### src/rtl/unsigned_multiply_arbiter.sv
// Round-robin arbiter sharing one registered unsigned multiplier among NREQ
// requesters; tagged results are buffered in a 4-entry in-order FIFO.

module unsigned_multiply #(
  parameter int unsigned AWIDTH = 16,
  parameter int unsigned BWIDTH = 16
) (
  input  logic                     i_clk,
  input  logic                     i_rst_n,
  input  logic [AWIDTH-1:0]        i_a,
  input  logic [BWIDTH-1:0]        i_b,
  output logic [AWIDTH+BWIDTH-1:0] o_p
);
  localparam int unsigned OUTWID = AWIDTH + BWIDTH;

  always_ff @(posedge i_clk or negedge i_rst_n) begin
    if (!i_rst_n) begin
      o_p <= '0;
    end else begin
      o_p <= OUTWID'(i_a) * OUTWID'(i_b);
    end
  end
endmodule

module unsigned_multiply_arbiter #(
  parameter int unsigned AWIDTH = 16,
  parameter int unsigned BWIDTH = 16,
  parameter int unsigned NREQ   = 4
) (
  input  logic                                          i_clk,
  input  logic                                          i_rst_n,
  input  logic [NREQ-1:0]                               i_req_valid,
  output logic [NREQ-1:0]                               o_req_ready,
  input  logic [NREQ*AWIDTH-1:0]                        i_a,
  input  logic [NREQ*BWIDTH-1:0]                        i_b,
  output logic                                          o_prod_valid,
  input  logic                                          i_prod_ready,
  output logic [AWIDTH+BWIDTH-1:0]                      o_prod,
  output logic [((NREQ <= 2) ? 1 : $clog2(NREQ))-1:0]   o_prod_id,
  output logic                                          o_busy
);
  localparam int unsigned IDW    = (NREQ <= 2) ? 1 : $clog2(NREQ);
  localparam int unsigned OUTWID = AWIDTH + BWIDTH;
  localparam int unsigned DEPTH  = 4;
  localparam int unsigned PW     = 2;
  localparam int unsigned CW     = 3;

  logic [IDW-1:0]    r_last;
  logic [IDW-1:0]    w_cand;
  logic              w_found;
  logic [AWIDTH-1:0] w_a_sel;
  logic [BWIDTH-1:0] w_b_sel;
  logic [3:0]        w_outstanding;
  logic              w_pop;
  logic              w_credit_ok;
  logic              w_xfer;

  logic              r_s0_valid;
  logic [AWIDTH-1:0] r_s0_a;
  logic [BWIDTH-1:0] r_s0_b;
  logic [IDW-1:0]    r_s0_id;
  logic              r_s1_valid;
  logic [IDW-1:0]    r_s1_id;
  logic [OUTWID-1:0] w_s1_prod;

  logic [OUTWID-1:0] r_fifo_prod [DEPTH];
  logic [IDW-1:0]    r_fifo_id   [DEPTH];
  logic [PW-1:0]     r_wptr;
  logic [PW-1:0]     r_rptr;
  logic [CW-1:0]     r_count;

  // Round-robin search starting just after the last granted index.
  always_comb begin
    int unsigned idx;
    w_found = 1'b0;
    w_cand  = '0;
    idx     = 0;
    for (int unsigned i = 1; i <= NREQ; i++) begin
      idx = (32'(r_last) + i) % NREQ;
      if (!w_found && i_req_valid[IDW'(idx)]) begin
        w_found = 1'b1;
        w_cand  = IDW'(idx);
      end
    end
  end

  always_comb begin
    w_a_sel = '0;
    w_b_sel = '0;
    for (int unsigned k = 0; k < NREQ; k++) begin
      if (w_cand == IDW'(k)) begin
        w_a_sel = i_a[k*AWIDTH +: AWIDTH];
        w_b_sel = i_b[k*BWIDTH +: BWIDTH];
      end
    end
  end

  // Credit counts the pop in the same cycle so a full pipeline can still grant.
  assign w_outstanding = 4'(r_s0_valid) + 4'(r_s1_valid) + 4'(r_count);
  assign w_pop         = o_prod_valid & i_prod_ready;
  assign w_credit_ok   = (w_outstanding - 4'(w_pop)) < 4'd4;
  assign o_req_ready   = (w_found && w_credit_ok && i_rst_n) ? (NREQ'(1) << w_cand) : '0;
  assign w_xfer        = |(i_req_valid & o_req_ready);

  always_ff @(posedge i_clk or negedge i_rst_n) begin
    if (!i_rst_n) begin
      r_last     <= IDW'(NREQ - 1);
      r_s0_valid <= 1'b0;
      r_s0_a     <= '0;
      r_s0_b     <= '0;
      r_s0_id    <= '0;
      r_s1_valid <= 1'b0;
      r_s1_id    <= '0;
    end else begin
      r_s0_valid <= w_xfer;
      r_s1_valid <= r_s0_valid;
      r_s1_id    <= r_s0_id;
      if (w_xfer) begin
        r_s0_a  <= w_a_sel;
        r_s0_b  <= w_b_sel;
        r_s0_id <= w_cand;
        r_last  <= w_cand;
      end
    end
  end

  unsigned_multiply #(
    .AWIDTH (AWIDTH),
    .BWIDTH (BWIDTH)
  ) u_mul (
    .i_clk   (i_clk),
    .i_rst_n (i_rst_n),
    .i_a     (r_s0_a),
    .i_b     (r_s0_b),
    .o_p     (w_s1_prod)
  );

  always_ff @(posedge i_clk or negedge i_rst_n) begin
    if (!i_rst_n) begin
      r_wptr  <= '0;
      r_rptr  <= '0;
      r_count <= '0;
    end else begin
      if (r_s1_valid) r_wptr <= r_wptr + PW'(1);
      if (w_pop)      r_rptr <= r_rptr + PW'(1);
      r_count <= r_count + CW'(r_s1_valid) - CW'(w_pop);
    end
  end

  // Storage needs no reset: the head is only exposed while r_count is nonzero.
  always_ff @(posedge i_clk) begin
    if (r_s1_valid) begin
      r_fifo_prod[r_wptr] <= w_s1_prod;
      r_fifo_id[r_wptr]   <= r_s1_id;
    end
  end

  assign o_prod_valid = (r_count != '0);
  assign o_prod       = o_prod_valid ? r_fifo_prod[r_rptr] : '0;
  assign o_prod_id    = o_prod_valid ? r_fifo_id[r_rptr] : '0;
  assign o_busy       = r_s0_valid | r_s1_valid | (r_count != '0);

endmodule
### config.mk
export PLATFORM = asap7
export DESIGN_NAME = unsigned_multiply_arbiter
export DESIGN_NICKNAME = d
export VERILOG_FILES = /design/src/rtl/unsigned_multiply_arbiter.sv
export SDC_FILE = /design/constraint.sdc
export NUM_CORES = 1
export LEC_CHECK = 0
export BUFFER_PORTS_ARGS = -buffer_cell BUFx3_ASAP7_75t_R
export CORE_MARGIN = 0.75
export CORE_UTILIZATION = 55
export CORNER = BC
export CTS_BUF_LIST = BUFx16f_ASAP7_75t_R
export CTS_CLUSTER_DIAMETER = 50
export DETAILED_ROUTE_END_ITERATION = 7
export PLACE_DENSITY = 0.76
export SLEW_MARGIN = 20
export SYNTH_ARGS = -nofsm -noshare
export SYNTH_HDL_FRONTEND = slang
export SYNTH_SLANG_ARGS = --single-unit
### constraint.sdc
# times in ps, capacitances in fF
create_clock -name i_clk -period 680 [get_ports i_clk]
set_input_delay 34 -clock i_clk [delete_from_list [all_inputs] [get_ports i_clk]]
set_output_delay 34 -clock i_clk [all_outputs]
set_load 2 [all_outputs]
### asap7_excerpts/config.mk
# From asap7/config.mk (excerpt)
# The design's config.mk overrides what is set with ?=.
export DONT_USE_CELLS          = *x1p*_ASAP7* *xp*_ASAP7*
export DONT_USE_CELLS          += SDF* ICG*
export IO_PLACER_H             ?= M4
export IO_PLACER_V             ?= M5
export MIN_ROUTING_LAYER       ?= M2
export MIN_CLK_ROUTING_LAYER   ?= M4
export MAX_ROUTING_LAYER       ?= M7
### asap7_excerpts/tech.lef
# From asap7/lef/asap7_tech_1x_201209.lef (excerpt)
LAYER M1
  TYPE ROUTING ;
  DIRECTION VERTICAL ;
  PITCH 0.036 ;
  WIDTH 0.018 ;
END M1
LAYER M2
  TYPE ROUTING ;
  DIRECTION HORIZONTAL ;
  WIDTH 0.018 ;
  PITCH 0.045 0.036 ;
END M2
LAYER M3
  TYPE ROUTING ;
  DIRECTION VERTICAL ;
  PITCH 0.036 ;
  WIDTH 0.018 ;
END M3
LAYER M4
  TYPE ROUTING ;
  DIRECTION HORIZONTAL ;
  PITCH 0.048 ;
  WIDTH 0.024 ;
END M4
LAYER M5
  TYPE ROUTING ;
  DIRECTION VERTICAL ;
  PITCH 0.048 ;
  WIDTH 0.024 ;
END M5
LAYER M6
  TYPE ROUTING ;
  DIRECTION HORIZONTAL ;
  PITCH 0.064 ;
  WIDTH 0.032 ;
END M6
LAYER M7
  TYPE ROUTING ;
  DIRECTION VERTICAL ;
  PITCH 0.064 ;
  WIDTH 0.032 ;
  TYPE ROUTING ;
  DIRECTION VERTICAL ;
END M7
# From asap7/lef/asap7sc7p5t_28_R_1x_220121a.lef (excerpt)
SITE asap7sc7p5t
  CLASS CORE ;
  SIZE 0.054 BY 0.270 ;
END asap7sc7p5t
### asap7_excerpts/setRC.tcl
# From asap7/setRC.tcl (excerpt)
# kohm/um and fF/um, for estimates until the routed wires are extracted.
set_layer_rc -layer M2 -resistance 4.62311E-02 -capacitance 1.84542E-01
set_layer_rc -layer M3 -resistance 3.63251E-02 -capacitance 1.53955E-01
set_layer_rc -layer M4 -resistance 2.03083E-02 -capacitance 1.89434E-01
set_layer_rc -layer M5 -resistance 1.93005E-02 -capacitance 1.71593E-01
set_layer_rc -layer M6 -resistance 1.18619E-02 -capacitance 1.76146E-01
set_layer_rc -layer M7 -resistance 1.25311E-02 -capacitance 1.47030E-01
set_wire_rc -signal -resistance 3.23151E-02 -capacitance 1.73323E-01
set_wire_rc -clock -resistance 5.13971E-02 -capacitance 1.44549E-01
### asap7_excerpts/cells.lib
/* Parts of the Liberty data used for synthesis and timing (excerpt, values as in the source). It
   holds, for a selection of cell families, the type with the most instances after synthesis of the
   first run. Some cells of the worst setup path after synthesis of the first run are included.
   Delay tables are given for some arcs of that path. Of an arc's conditions, only those that set
   its delay on the path are kept. Units and nominal conditions, the same in each file, are given
   once. Other cells, attributes and tables are omitted. */
/* asap7/lib/NLDM/asap7sc7p5t_AO_RVT_FF_nldm_211120.lib.gz */
library (asap7sc7p5t_AO_RVT_FF_nldm_211120) {
  delay_model : table_lookup;
  capacitive_load_unit (1,ff);
  leakage_power_unit : "1pW";
  time_unit : "1ps";
  voltage_unit : "1V";
  nom_temperature : 0;
  nom_voltage : 0.77;
  operating_conditions (PVT_0P77V_0C) {
    process : 1;
    temperature : 0;
    voltage : 0.77;
  }
  lu_table_template (delay_template_7x7_x1) {
    variable_1 : input_net_transition;
    variable_2 : total_output_net_capacitance;
  }
  cell (AO32x1_ASAP7_75t_R) {
    area : 0.11664;
    pin (Y) {
      direction : output;
      function : "(A1 * A2 * A3) + (B1 * B2)";
      timing () {
        related_pin : "A2";
        timing_sense : positive_unate;
        timing_type : combinational;
        when : "(A1 * A3 * B1 * !B2)";
        cell_rise (delay_template_7x7_x1) {
          index_1 ("5, 10, 20, 40, 80, 160, 320");
          index_2 ("0.72, 1.44, 2.88, 5.76, 11.52, 23.04, 46.08");
          values ( \
            "16.745, 19.3636, 23.8437, 31.8623, 47.1565, 77.3788, 137.679", \
            "17.7697, 20.3911, 24.871, 32.8911, 48.1885, 78.412, 138.716", \
            "19.7303, 22.3629, 26.8521, 34.8816, 50.1866, 80.4118, 140.716", \
            "22.6016, 25.279, 29.887, 37.9838, 53.3464, 83.5732, 143.883", \
            "26.6787, 29.4315, 34.0463, 42.2271, 57.631, 87.9867, 148.315", \
            "31.5486, 34.5116, 39.2733, 47.5317, 62.947, 93.2688, 153.73", \
            "36.8182, 40.1291, 45.2869, 53.8413, 69.3341, 99.7439, 160.082" \
          );
        }
      }
    }
    pin (A1) {
      direction : input;
      capacitance : 0.555933;
      rise_capacitance : 0.551033;
      fall_capacitance : 0.555933;
    }
    pin (A2) {
      direction : input;
      capacitance : 0.469737;
      rise_capacitance : 0.469737;
      fall_capacitance : 0.466388;
    }
    pin (A3) {
      direction : input;
      capacitance : 0.517448;
      rise_capacitance : 0.517448;
      fall_capacitance : 0.513832;
    }
    pin (B1) {
      direction : input;
      capacitance : 0.485909;
      rise_capacitance : 0.485159;
      fall_capacitance : 0.485909;
    }
    pin (B2) {
      direction : input;
      capacitance : 0.443089;
      rise_capacitance : 0.443089;
      fall_capacitance : 0.437955;
    }
  }
}
/* asap7/lib/NLDM/asap7sc7p5t_INVBUF_RVT_FF_nldm_220122.lib.gz */
library (asap7sc7p5t_INVBUF_RVT_FF_nldm_211120) {
  cell (INVx1_ASAP7_75t_R) {
    area : 0.04374;
    leakage_power () {
      value : 32.6162;
    }
    pin (Y) {
      direction : output;
      function : "!A";
    }
    pin (A) {
      direction : input;
      capacitance : 0.683716;
      rise_capacitance : 0.683678;
      fall_capacitance : 0.683716;
    }
  }
}
/* asap7/lib/NLDM/asap7sc7p5t_SIMPLE_RVT_FF_nldm_211120.lib.gz */
library (asap7sc7p5t_SIMPLE_RVT_FF_nldm_250407) {
  cell (AND2x2_ASAP7_75t_R) {
    area : 0.08748;
    cell_leakage_power : 91.3895;
    leakage_power () {
      value : 91.3895;
    }
    pin (Y) {
      direction : output;
      function : "(A * B)";
    }
    pin (A) {
      direction : input;
      capacitance : 0.565527;
      rise_capacitance : 0.565527;
      fall_capacitance : 0.554236;
    }
    pin (B) {
      direction : input;
      capacitance : 0.577011;
      rise_capacitance : 0.576139;
      fall_capacitance : 0.577011;
    }
  }
  cell (FAx1_ASAP7_75t_R) {
    area : 0.20412;
    cell_leakage_power : 145.43;
    leakage_power () {
      value : 145.43;
    }
    pin (CON) {
      direction : output;
      function : "(!A * !B) + (!A * !CI) + (!B * !CI)";
    }
    pin (SN) {
      direction : output;
      function : "(A * B * !CI) + (A * !B * CI) + (!A * B * CI) + (!A * !B * !CI)";
    }
    pin (A) {
      direction : input;
      capacitance : 2.04328;
      rise_capacitance : 2.04328;
      fall_capacitance : 2.0414;
    }
    pin (B) {
      direction : input;
      capacitance : 2.24198;
      rise_capacitance : 2.23871;
      fall_capacitance : 2.24198;
    }
    pin (CI) {
      direction : input;
      capacitance : 1.65129;
      rise_capacitance : 1.64904;
      fall_capacitance : 1.65129;
    }
  }
  cell (NOR2x1_ASAP7_75t_R) {
    area : 0.08748;
    cell_leakage_power : 45.8729;
    leakage_power () {
      value : 45.8729;
    }
    pin (Y) {
      direction : output;
      function : "(!A * !B)";
    }
    pin (A) {
      direction : input;
      capacitance : 1.08944;
      rise_capacitance : 1.05275;
      fall_capacitance : 1.08944;
    }
    pin (B) {
      direction : input;
      capacitance : 1.10419;
      rise_capacitance : 1.10419;
      fall_capacitance : 1.10223;
    }
  }
}
/* asap7/lib/NLDM/asap7sc7p5t_SEQ_RVT_FF_nldm_220123.lib */
library (asap7sc7p5t_SEQ_RVT_FF_nldm_220123) {
  lu_table_template (delay_template_7x7) {
    variable_1 : input_net_transition;
    variable_2 : total_output_net_capacitance;
  }
  cell (DFFASRHQNx1_ASAP7_75t_R) {
    area : 0.37908;
    pin (QN) {
      direction : output;
      function : "IQN";
      timing () {
        related_pin : "CLK";
        timing_sense : non_unate;
        timing_type : rising_edge;
        cell_rise (delay_template_7x7) {
          index_1 ("5, 10, 20, 40, 80, 160, 320");
          index_2 ("0.72, 1.44, 2.88, 5.76, 11.52, 23.04, 46.08");
          values ( \
            "36.9439, 40.4758, 46.3054, 55.9834, 72.4464, 103.23, 163.707", \
            "38.459, 42.001, 47.8334, 57.5094, 74.0094, 104.727, 165.441", \
            "41.1668, 44.7092, 50.5411, 60.2201, 76.7139, 107.432, 168.159", \
            "45.1073, 48.6359, 54.4694, 64.1477, 80.6348, 111.372, 172.001", \
            "50.24, 53.786, 59.6159, 69.2883, 85.7843, 116.456, 177.253", \
            "56.9003, 60.432, 66.263, 75.9417, 92.3965, 123.158, 183.723", \
            "64.9872, 68.507, 74.3301, 83.9773, 100.474, 131.281, 191.669" \
          );
        }
      }
    }
    pin (CLK) {
      direction : input;
      capacitance : 0.503152;
      rise_capacitance : 0.503152;
      fall_capacitance : 0.502958;
    }
    pin (D) {
      direction : input;
      capacitance : 0.623429;
      rise_capacitance : 0.623429;
      fall_capacitance : 0.620511;
    }
    pin (RESETN) {
      direction : input;
      capacitance : 0.802909;
      rise_capacitance : 0.802909;
      fall_capacitance : 0.800303;
    }
    pin (SETN) {
      direction : input;
      capacitance : 1.16446;
      rise_capacitance : 1.16211;
      fall_capacitance : 1.16446;
    }
    ff (IQN,IQNN) {
      clear : "!SETN";
      clocked_on : "CLK";
      next_state : "!D";
      preset : "!RESETN";
    }
  }
}
# Word-level counts from Yosys, hierarchy flattened
# Memories as Yosys holds them, arrays and structs flattened.
# Index checks and enable logic that the tools add are counted.
# word_totals
mem_count,2
reg_bits,79
input_bits,135
output_inout_bits,40
ram_bits,136
# classes
bitwise,4
shifts,1
muxes,29
add_sub_neg,11
n_mul,1
magnitude_cmp,5
reduce_logical,11
n_eq_ne,3
# memory_table
name,depth,word_bits,read_ports,rd_ports_with_merged_regs,write_ports,line,text
r_fifo_prod,4,32,1,0,1,66,logic [OUTWID-1:0] r_fifo_prod [DEPTH];
r_fifo_id,4,2,1,0,1,67,logic [IDW-1:0] r_fifo_id [DEPTH];
# op_table
operator,count
$mux 16,8
$mul 16x16->32,1
$mux 32,1
$lt 2x3->1 const B,4
$mux 1,10
$mux 2,5
$add 2x1->2 const B,4
$bmux 1 s2,4
$logic_and 1x1->1,5
$add 2x2->2 const B,2
$add 2x3->4,1
$and 4x4->4,1
$eq 2x2->1 const B,2
$lt 4x3->1 const B,1
$mux 4,1
$reduce_or 4->1,1
$shl 1x2->4 const A,1
$sub 4x1->4,1
$add 3x1->3,1
$logic_not 1->1,3
$reduce_bool 3->1,1
$sub 3x1->3,1
$add 1x1->2,1
$eq 2x1->1 const B,1
3 further kinds,4

# Longest topological paths before layout
# Gate-level depths: netlist of the first run.
# logic_depth
word_depth,18
depth_mapped,23
depth_no_buf,20

# By module
# From an unflattened synthesis of the first run, not the netlist that was laid out.
# unflattened
cells_unflattened,2358
hier_area_um2,282.604
# by_module_without_submodules
mod,area_each_um2,seq_area_each_um2,cells_each,n_inst
unsigned_multiply_arbiter,145.902,57.474,1122,1
unsigned_multiply,136.702,12.131,1236,1

# Least setup slack after synthesis of the first run
# OpenSTA, ideal clock, no wires.
# synth_timing
path_type,register to register
from,register r_s0_a[14]
to,register u_mul.o_p[30]
t_arrival_ps,616.2
setup_ps,15.0
path_stages_with_launch,23
slack_ps,48.8
n_path_buf,2
required_time_ps,665.0
synth_period_minus_slack_ps,631.2
cell_sequence,DFFASRHQNx1 BUFx2 BUFx2 NOR2x1 FAx1 INVx1 FAx1 INVx1 FAx1 INVx1 FAx1 INVx1 FAx1 INVx1 FAx1 XNOR2x2 OR4x1 OR3x1 OA211x2 OA211x2 NOR2x1 AO32x1 XOR2x1
# synth_via
elab_chain_cells,1
# synth_rtl
item,line,text
"start, declared",59,logic [AWIDTH-1:0] r_s0_a;
"start signal, assigned",119,r_s0_a <= w_a_sel;
$mul 16x16->32,20,o_p <= OUTWID'(i_a) * OUTWID'(i_b);
"end signal, assigned",20,
"end, declared",12,output logic [AWIDTH+BWIDTH-1:0] o_p
# No other way between the ends.
# A chain may end at the register's enable or synchronous reset.

# Worst setup path after layout of the first run
# layout_timing
from,register r_s0_a[5]
to,register u_mul.o_p[30]
# The elaborated chain is that of the path after synthesis.

# The excerpt's cells in the synthesized netlist of the first run
# synth_cell_usage
cell_type,count,area_um2
INVx1,417,18.240
NOR2x1,258,22.570
FAx1,187,38.170
AND2x2,184,16.096
DFFASRHQNx1,79,29.947
AO32x1,3,0.350
types not in the excerpt (34),1148,146.952
total,2276,272.325

# Worst setup path after synthesis of the first run, arc by arc
# OpenSTA, ideal clock, no wires.
# synth_launch
path_type,register to register
launch_clk_at_ps,0.0
# synth_path_arcs
cell_type,pins,edge_in_out,in_slew_ps,fanout,load_fF,cell_delay_ps,t_out_ps
DFFASRHQNx1,CLK -> QN,rise -> rise,0.0,4,5.15,52.4,52.4
BUFx2,A -> Y,rise -> rise,40.4,10,7.04,29.1,81.5
BUFx2,A -> Y,rise -> rise,24.4,10,10.51,30.7,112.2
NOR2x1,B -> Y,rise -> fall,34.1,1,2.04,15.7,127.9
FAx1,A -> CON,fall -> rise,20.2,2,1.97,24.5,152.4
FAx1,CON -> SN,rise -> fall,38.8,1,0.68,13.5,165.9
INVx1,A -> Y,fall -> rise,20.8,1,1.65,12.4,178.2
FAx1,CI -> SN,rise -> rise,15.2,1,0.68,27.6,205.8
INVx1,A -> Y,rise -> fall,25.6,1,2.04,12.9,218.7
FAx1,A -> CON,fall -> rise,15.9,2,2.19,24.5,243.3
FAx1,CON -> SN,rise -> fall,40.6,1,0.68,13.7,256.9
INVx1,A -> Y,fall -> rise,20.3,1,2.04,13.5,270.5
FAx1,A -> SN,rise -> fall,17.1,1,0.68,29.4,299.9
INVx1,A -> Y,fall -> rise,20.3,1,2.24,14.1,314.0
FAx1,B -> SN,rise -> fall,18.1,1,0.68,29.3,343.3
INVx1,A -> Y,fall -> rise,19.5,1,2.24,13.9,357.2
FAx1,B -> SN,rise -> rise,17.9,5,5.07,80.4,437.5
XNOR2x2,B -> Y,rise -> fall,97.4,1,0.61,33.6,471.1
OR4x1,B -> Y,fall -> fall,8.2,2,1.29,26.6,497.8
OR3x1,A -> Y,fall -> fall,12.9,1,0.57,19.5,517.3
OA211x2,A2 -> Y,fall -> fall,7.8,4,3.49,26.8,544.0
OA211x2,A2 -> Y,fall -> fall,16.4,3,2.83,28.2,572.2
NOR2x1,B -> Y,fall -> rise,14.8,1,0.47,7.4,579.6
AO32x1,A2 -> Y,rise -> rise,9.1,1,1.70,21.0,600.6
XOR2x1,B -> Y,rise -> rise,15.5,1,0.62,15.6,616.2
# synth_capture
t_arrival_ps,616.2
required_time_ps,665.0
slack_ps,48.8

==> results of run 1 <==
cells in the mapped netlist (all sizes together):
| master | number |
|---|---|
| OAI22 | 3 |
| DFFASRHQN | 79 |
| OR3 | 60 |
| XNOR2 | 91 |
| FA | 187 |
| AND3 | 16 |
| NAND2 | 149 |
| AO221 | 1 |
| NAND3 | 1 |
| AOI21 | 75 |
| NOR2 | 260 |
| AO211 | 1 |
| BUF | 149 |
| NOR3 | 1 |
| DFFHQN | 136 |
| OR2 | 46 |
| AO22 | 6 |
| OA21 | 116 |
| TIEHI | 1 |
| AND5 | 1 |
| OA211 | 108 |
| INV | 417 |
| AO21 | 73 |
| AND2 | 184 |
| OR4 | 14 |
| AND4 | 2 |
| MAJ | 33 |
| AO32 | 3 |
| XOR2 | 49 |
| OR5 | 2 |
| OAI21 | 6 |
| OA22 | 6 |
cell families (layout without fill, tap and decap cells):
| family | Yosys count | after routing | synth area share, % |
|---|---|---|---|
| AOI/OAI and AO/OA | 398 | 398 | 15.8 |
| DFF | 215 | 215 | 25.6 |
| buffers and inverters | 566 | 661 | 10.8 |
| and+or+nand+nor | 736 | 736 | 23.9 |
| other | 1 | 79 | 0.0161 |
| xor gates and xnor gates | 140 | 140 | 8.35 |
| adders and majority gates | 220 | 220 | 15.6 |
worst max-delay path, delay by kind of cell (launching register included):
family / cells / cell delay, ps
flops: 1 / 75
buf+inv: 6 / 106
fa+ha+maj: 6 / 232
compound gates: 4 / 111
simple gates: 3 / 50
xor+xnor: 2 / 50
stage by stage:
step	hold WS (ps)	std cells	util, %	setup WS (ps)
after global placement	36.3	2587	58.8	47.1
after CTS	9.01	2613	60.0	36.2
after global routing	11.6	2613	60.0	6.77
final	11.3	2613	60.0	35.0
after floorplan	8.21	2354	-	48.8
after detailed placement	37.4	2588	58.8	39.5
per-layer routing:
metal  vias to the layer above  GRT usage (%)  share of wire (%)
M1                        6808              -                  -
M2                       10100           26.2                 36
M3                        1093           24.4                 51
M4                         103           2.55                 11
M5                           2           1.33                1.9
M6                           0              0                  0
M7                           -              0                  0
area by class of cell:
type | instances | area share [%]
Timing Repair Buffer | 223 | 6.76
Tap cell | 164 | 1.62
Sequential cell | 215 | 23.6
Clock buffer | 13 | 1.42
Inverter | 417 | 6.19
Clock inverter | 8 | 0.361
Multi-Input combinational cell | 1494 | 58.8
Tie cell | 79 | 1.17
worst min-delay path by stage:
stage / startpoint / end / slack, ps / cells after the start
2_1_floorplan: i_rst_n / r_last[0]$_DFFE_PN1P_ / 8 / 0
3_3_place_gp: r_fifo_id[0][1]$_DFFE_PP_ / r_fifo_id[0][1]$_DFFE_PP_ / 36 / 1
3_5_place_dp: r_fifo_id[0][1]$_DFFE_PP_ / r_fifo_id[0][1]$_DFFE_PP_ / 37 / 1
4_1_cts: i_rst_n / r_s0_b[15]$_DFFE_PN0P_ / 9 / 3
5_1_grt: i_prod_ready / r_rptr[0]$_DFFE_PN0P_ / 12 / 4
6_report: i_rst_n / r_s0_a[7]$_DFFE_PN0P_ / 11 / 3
what timing repair did:
item / 4_1_cts / 5_1_grt
hold buffers: 4 / 0
setup endpoints to repair: 0 / 0
endpoints found under the hold margin: 34 / 0
cells in the final DEF, fill, tap and decap left out, drive strengths merged, types with 73 or more instances in the layout:
master / count
AND2: 184
AO21: 73
AOI21: 75
BUF: 236
DFFASRHQN: 79
DFFHQN: 136
FA: 187
INV: 423
NAND2: 149
NOR2: 260
OA21: 116
OA211: 108
TIEHI: 79
XNOR2: 91
registers in the layout, summed over array words and instances (netlist names):
signal       cells
r_rptr           2
r_last           2
r_s0_valid       1
r_s0_id          2
r_s0_b          16
r_fifo_prod    128
r_fifo_id        8
r_s1_id          2
r_s1_valid       1
r_wptr           2
r_count          3
r_s0_a          16
u_mul.o_p       32
==> results.md, run 1 <==
* Status: finished, final reports clean
* Initial Util at 55.4%
* Crit start category: flip-flop
* DRT Pass-1 Iters at 4
* IO Port Bufs at 174
* Number of diodes at 0
* Area Overhead vs Synth at 8.18%
* Largest net degree at the start of global routing at 97
* First-pass GRT wire length at 8440 microns
* Worst Setup EP: u_mul.o_p[30]$_DFF_PN0_
* IO Count at 175
* CP Launch Point: r_s0_a[5]$_DFFE_PN0P_
* Reg2reg path depth at 21
* CP dominant cell by count: FAx1
* Top cell type's share of synthesized area at 14.6%
* CTS Buffer Depth at 3
* Core area at 491 sq um
* Final Critical Period at 645 ps
* Clock transition at path regs at 14 ps
* M4 WL at 544 microns
* Top cells by area, synth: DFFHQNx1 (15%), FAx1 (14%), DFFASRHQNx1 (11%)
* DP HPWL at 3990 microns
* Crit-path max cell delay at 78 ps
* Crit share post-route at 94.8%
* CP max stage cell: FAx1
* Worst path cell trace: BUFx3, NOR2x1, FAx1, INVx1, FAx1, INVx1, FAx1, INVx1, FAx1, INVx1, FAx1, INVx1, FAx1, XNOR2x1, OR4x1, OA211x2, OA211x2, OA211x2, NOR2x1, AO32x1, XOR2x1
* Nets@finish at 2765
* First DRT Iteration DRCs at 476
* Gate Count Post-Synth at 2276
* Overflow after GRT at 0
* Worst r2r src: r_s0_a[5]$_DFFE_PN0P_
* Final GP Congestion at 0.594
* #FFs+latches synth at 215
* Setup Crit Path Kind: flip-flop to flip-flop
* Wire length on M3 at 2660 microns
* Average wire per standard cell at 1.98 microns
* Vias per std cell at 6.92
* RSZ-0062 raised after global routing: no
* Filler cell count at 2572
* Leading area contributor after synthesis: DFFHQNx1
* CTS tree: done
* Row cnt at 82
* Setup repair bufs after CTS at 0
* # DRC at 0
* Max Freq at 1550 MHz
* Register area at 69.6 sq um
* Setup TNS at 0 ps
* Slew @ Worst Pin at 209 ps
* Number of library cell types mapped by synthesis at 40
* Vias in the first global route at 17400
* GRT Resource Usage Total at 11.3%
* Via count at 18100
* Synthesized area per cell at 0.120 sq um
* Sink Count at 215
* Ys Warns at 1
* Max-cap check violation count at 0
* Mapped Area at 272 sq um
* Die width at 23.8 microns
* Max-slew headroom at 34.8%
* CTS resizes at 0
* Hold crit path type: input port to async pin
* Root Driver: BUFx16f
* Layout cell share with drive strength beyond 1 at 35.2%
* Wl on M2 at 1870 microns
* Sequential share of the synthesized area at 25.6%
* Final hold violations at 0
* Dpl cell area at 289 sq um
* Antenna Violating Nets Remaining at 0
* Worst R2R Setup Slack at 35 ps
* Full die area at 564 sq um
* CTS Buf Count at 13
* CP Max Fanout at 10
* Area of the multi-input gates at 173 sq um
* DRT Wirelength at 5170 microns
* Setup violations, final at 0
* Chip height at 23.8 microns
* WP data arrival at 682 ps
* Cell area after layout at 295 sq um
* Worst-skew pair later-pin latency at 55 ps
* Clock skew at 6.86 ps
* Max H-tree Level at 1
* Data required time of the worst path at 717 ps
* Slew Viols, Final at 0
* R2R Path End: u_mul.o_p[30]$_DFF_PN0_
* Crit path capture type: flip-flop
Power of run 1 is not shown: default switching activity piles up to over one toggle a cycle in this logic, so the estimate is an artifact.
==> run 2: changes to the inputs <==
--- a/config.mk
+++ b/config.mk
@@ -13,6 +13,7 @@
 export CTS_CLUSTER_DIAMETER = 50
 export DETAILED_ROUTE_END_ITERATION = 7
 export PLACE_DENSITY = 0.76
+export RECOVER_POWER = 50
 export SLEW_MARGIN = 20
 export SYNTH_ARGS = -nofsm -noshare
 export SYNTH_HDL_FRONTEND = slang
==> run 2 against run 1 <==
Clock skew down 0.066 ps. Core utilization is essentially flat. Wire length is essentially flat. Critical path type unchanged. Critical endpoint unchanged. Largest cell class unchanged.
==> results.md, run 2 (synthesis gave the netlist of run 1 again) <==
* Status: finished, final reports clean
* Initial Util at 55.4%
* Biggest regs: r_fifo_prod (128), u_mul.o_p (32)
* CTS Buffer Depth at 3
* Layout cell share with drive strength beyond 1 at 35.2%
* DRT Wirelength at 5170 microns
* Hold crit path type: input port to flip-flop
* Worst R2R Setup Slack at 35 ps
* Largest Register: r_fifo_prod
* CTS resizes at 0
* Cts-stage hold buffer count at 4
* CTS tree: done
* Nets@finish at 2765
* Setup violations, final at 0
* Layout Utilization at 59.9%
* Place WS at 39.5 ps
* Area Overhead vs Synth at 8.14%
* Vias per std cell at 6.93
* First-pass GRT wire length at 8440 microns
* Commonest non-fill, non-tap cell in the layout: INVx1
* Data required time of the worst path at 717 ps
* Final hold violations at 0
* Final Critical Period at 645 ps
* WHS at 12.4 ps
* Worst-skew pair later-pin latency at 55 ps
* CTS Buf Count at 13
* Final worst setup slack at 35.0 ps
* IO Port Bufs at 174
* Max Freq at 1550 MHz
* Chip height at 23.8 microns
* Root Driver: BUFx16f
* Max-cap check violation count at 0
* Vias in the first global route at 17400
* Setup TNS at 0 ps
* Antenna Violating Nets Remaining at 0
* Slew Viols, Final at 0
* Row cnt at 82
* GRT Resource Usage Total at 11.3%
* DP HPWL at 3990 microns
* DRT Pass-1 Iters at 4
* Overflow after GRT at 0
* Clock skew at 6.79 ps
* Die width at 23.8 microns
* Max H-tree Level at 1
* Full die area at 564 sq um
* Setup Crit Path Kind: flip-flop to flip-flop
* First DRT Iteration DRCs at 475
* Setup repair bufs after CTS at 0
* Core area at 491 sq um
* Number of flip-flops in the largest register at 128
* Sink Count at 215
* Crit start category: flip-flop
* Final GP Congestion at 0.594
* # DRC at 0
* Average wire per standard cell at 1.98 microns
* Crit path capture type: flip-flop
* CP Max Fanout at 10
* IO Count at 175
* RSZ-0062 raised after global routing: no
* Number of diodes at 0
* Crit share post-route at 94.9%
* Clock transition at path regs at 14 ps
* Filler cell count at 2576
* Max-slew headroom at 29.4%
* Slew @ Worst Pin at 226 ps
* WP data arrival at 682 ps
* Largest net degree at the start of global routing at 97
* Via count at 18100
* Most frequent cells in the layout: INVx1 (419), NOR2x1 (258), BUFx3 (208)
[run 2: cell count changes in the layout (fill, tap and decap cells not counted)]
| cell | before | now |
|---|---|---|
| BUFx2 | 4 | 8 |
| AND3x2 | 3 | 1 |
| AND3x1 | 13 | 15 |
| BUFx3 | 212 | 208 |
[run 2: per-stage QoR]
stage | std cells | cell area (sq um)
after floorplan | 2354 | 276
after CTS | 2613 | 295
after detailed placement | 2588 | 289
final | 2613 | 295
after global placement | 2587 | 289
after global routing | 2613 | 295
[run 2: worst max-delay path: stages, from the launching register on]
cell         delay, ps
DFFASRHQNx1         75
BUFx3               35
NOR2x1              15
FAx1                32
INVx1               15
FAx1                31
INVx1               14
FAx1                31
INVx1               14
FAx1                30
INVx1               14
FAx1                30
INVx1               14
FAx1                78
XNOR2x1             34
OR4x1               27
OA211x2             30
OA211x2             30
OA211x2             30
NOR2x1               8
AO32x1              21
XOR2x1              16
[run 2: worst paths after layout]
| kind | from | end | cells after the start |
|---|---|---|---|
| max in group asynchronous | i_rst_n | u_mul.o_p[30]$_DFF_PN0_ | 4 |
| worst min-delay path | i_prod_ready | r_rptr[0]$_DFFE_PN0P_ | 4 |
| min in group asynchronous | i_rst_n | r_s0_a[7]$_DFFE_PN0P_ | 3 |
| worst min register to register | r_fifo_id[0][1]$_DFFE_PP_ | r_fifo_id[0][1]$_DFFE_PP_ | 1 |
| worst max register to register | r_s0_a[5]$_DFFE_PN0P_ | u_mul.o_p[30]$_DFF_PN0_ | 21 |
| worst max-delay path | r_s0_a[5]$_DFFE_PN0P_ | u_mul.o_p[30]$_DFF_PN0_ | 21 |
[run 2: per-layer routing]
metal	vias up	wire, microns	global-route usage (%)
M4	105	543	2.55
M5	2	96	1.33
M1	6808	-	-
M2	10100	1870	26.2
M7	-	0	0
M3	1101	2660	24.4
M6	0	0	0
[run 2: area by class of cell]
cell class,instances,area [sq um],share of cell area [%]
Multi-Input combinational cell,1494,173,58.9
Inverter,417,18.2,6.19
Tie cell,79,3.46,1.17
Clock buffer,13,4.17,1.42
Timing Repair Buffer,223,19.9,6.74
Sequential cell,215,69.6,23.6
Clock inverter,8,1.06,0.361
Tap cell,164,4.78,1.62
Power of run 2 is left out for the same reason.
==> run 3: changes to the inputs <==
--- a/config.mk
+++ b/config.mk
@@ -14,6 +14,7 @@
 export DETAILED_ROUTE_END_ITERATION = 7
 export PLACE_DENSITY = 0.76
 export RECOVER_POWER = 50
+export SKIP_CTS_REPAIR_TIMING = 1
 export SLEW_MARGIN = 20
 export SYNTH_ARGS = -nofsm -noshare
 export SYNTH_HDL_FRONTEND = slang
==> constraint.sdc (replaced) <==
# times in ps, capacitances in fF
create_clock -name i_clk -period 630 [get_ports i_clk]
set_input_delay 31.5 -clock i_clk [delete_from_list [all_inputs] [get_ports i_clk]]
set_output_delay 31.5 -clock i_clk [all_outputs]
set_load 2 [all_outputs]
==> run 3 against run 2 <==
Core utilization is 1.1 points higher. Via count is 0.64% higher. Non-clock buffer count is 44 higher. Hold slack worse by 3.2 ps. Register-to-register slack worse by 16 ps. Setup slack worse by 16 ps. Wire length is 1.2% lower. Critical path type unchanged.
==> results.md, run 3 (synthesis gave the netlist of run 1 again) <==
* CP max stage cell: FAx1
* Vias in the first global route at 17500
* Slew @ Worst Pin at 241 ps
* Worst r2r src: r_s0_b[6]$_DFFE_PN0P_
* Hold crit path type: input port to flip-flop
* Crit start category: flip-flop
* IO Count at 175
* Max Freq at 1640 MHz
* Row cnt at 82
* DP HPWL at 3990 microns
* Crit path capture type: flip-flop
* Largest net degree at the start of global routing at 135
* Worst path cell trace: BUFx6f, BUFx3, NOR2x1, FAx1, INVx1, FAx1, INVx1, FAx1, INVx1, FAx1, INVx1, FAx1, INVx1, FAx1, BUFx3, XNOR2x2, OR4x1, AO21x1, OA211x2, OA211x2, NOR2x1, AO32x1, XOR2x1
* CP bufs+invs at 8
* Chip height at 23.8 microns
* Final hold violations at 0
* Clock transition at path regs at 14 ps
* Vias per std cell at 6.86
* CTS Buf Count at 13
* Final worst setup slack at 19.2 ps
* Max H-tree Level at 1
* DRT Pass-1 Iters at 4
* Antenna Violating Nets Remaining at 0
* Max-cap check violation count at 0
* Sink Count at 215
* Crit share post-route at 97.0%
* First DRT Iteration DRCs at 407
* Worst-skew pair later-pin latency at 55 ps
* CTS tree: done
* CP Max Fanout at 6
* Layout cell share with drive strength beyond 1 at 36.3%
* Core area at 491 sq um
* Setup TNS at 0 ps
* Crit-path leading delay family: adder cells
* Overflow after GRT at 0
* Slew Viols, Final at 0
* Most frequent cells in the layout: INVx1 (420), NOR2x1 (258), BUFx3 (231)
* Place WS at 1.82 ps
* Final Critical Period at 611 ps
* Clock skew at 5.90 ps
* Commonest non-fill, non-tap cell in the layout: INVx1
* Full die area at 564 sq um
* Final GP Congestion at 0.599
* Area Overhead vs Synth at 10.1%
* CTS Buffer Depth at 3
* CP Launch Point: r_s0_b[6]$_DFFE_PN0P_
* Setup violations, final at 0
* Average wire per standard cell at 1.92 microns
* DRT Wirelength at 5110 microns
* Die width at 23.8 microns
* Number of diodes at 0
* Nets@finish at 2809
* GRT Resource Usage Total at 11.2%
* Status: finished, final reports clean
* Data required time of the worst path at 668 ps
* Via count at 18200
* CP dominant cell by count: FAx1
* # DRC at 0
* Filler cell count at 2568
* IO Port Bufs at 174
* Initial Util at 55.4%
* Setup Crit Path Kind: flip-flop to flip-flop
* WP data arrival at 649 ps
* HP Start: i_prod_ready
* Max-slew headroom at 24.8%
* Root Driver: BUFx16f
* Number of flip-flops in the largest register at 128
* Crit-path max cell delay at 63 ps
* Largest Register: r_fifo_prod
* Biggest regs: r_fifo_prod (128), u_mul.o_p (32)
* First-pass GRT wire length at 8430 microns
run 3: cell count changes in the layout (fill, tap and decap cells not counted), sizes merged:
cell | previous run | this run
BUF | 236 | 281
INV | 423 | 422
run 3: routing by layer:
layer | routed length, microns | share of wire (%) | GRT usage (%)
M2 | 1880 | 37 | 26.3
M3 | 2630 | 51 | 24.0
M4 | 513 | 10 | 2.70
M5 | 91 | 1.8 | 1.45
M6 | 0 | 0 | 0
M7 | 0 | 0 | 0
run 3: cell type report:
| class | count | area [sq um] | area share, % |
|---|---|---|---|
| clock buffer | 14 | 4.49 | 1.50 |
| clock inverter | 7 | 0.977 | 0.326 |
| inverter | 417 | 18.2 | 6.08 |
| multi-input combinational | 1494 | 173 | 57.8 |
| sequential | 215 | 69.6 | 23.2 |
| tap | 164 | 4.78 | 1.59 |
| tie | 79 | 3.46 | 1.15 |
| timing repair buffer | 267 | 25.1 | 8.36 |
run 3: worst paths after layout:
kind	to	slack, ps	depth (start not counted)
worst max-delay path	u_mul.o_p[30]$_DFF_PN0_	19	23
worst min-delay path	r_rptr[0]$_DFFE_PN0P_	9	4
worst max register to register	u_mul.o_p[30]$_DFF_PN0_	19	23
worst min register to register	r_fifo_prod[1][5]$_DFFE_PP_	37	1
max in group asynchronous	u_mul.o_p[18]$_DFF_PN0_	498	3
min in group asynchronous	r_s0_valid$_DFF_PN0_	9	2
run 3: per-stage QoR:
step                area, sq um  std cells  utilization, %  hold slack, ps
floorplan                   276       2354               -            5.71
global placement            291       2602            59.2            36.2
detailed placement          291       2603            59.2            37.4
CTS                         297       2624            60.3           -15.8
global route                300       2657            61.0            7.82
finish                      300       2657            61.0            9.28
run 3: worst reg2reg max path, delay by kind of cell, from the launching register on:
family,cells,stage delay (ps)
AOI/OAI and AO/OA,4,98
DFF,1,54
buffers and inverters,8,131
adders and majority gates,6,231
xor gates and xnor gates,2,41
and+or+nand+nor,3,41
Power of run 3 is left out for the same reason.
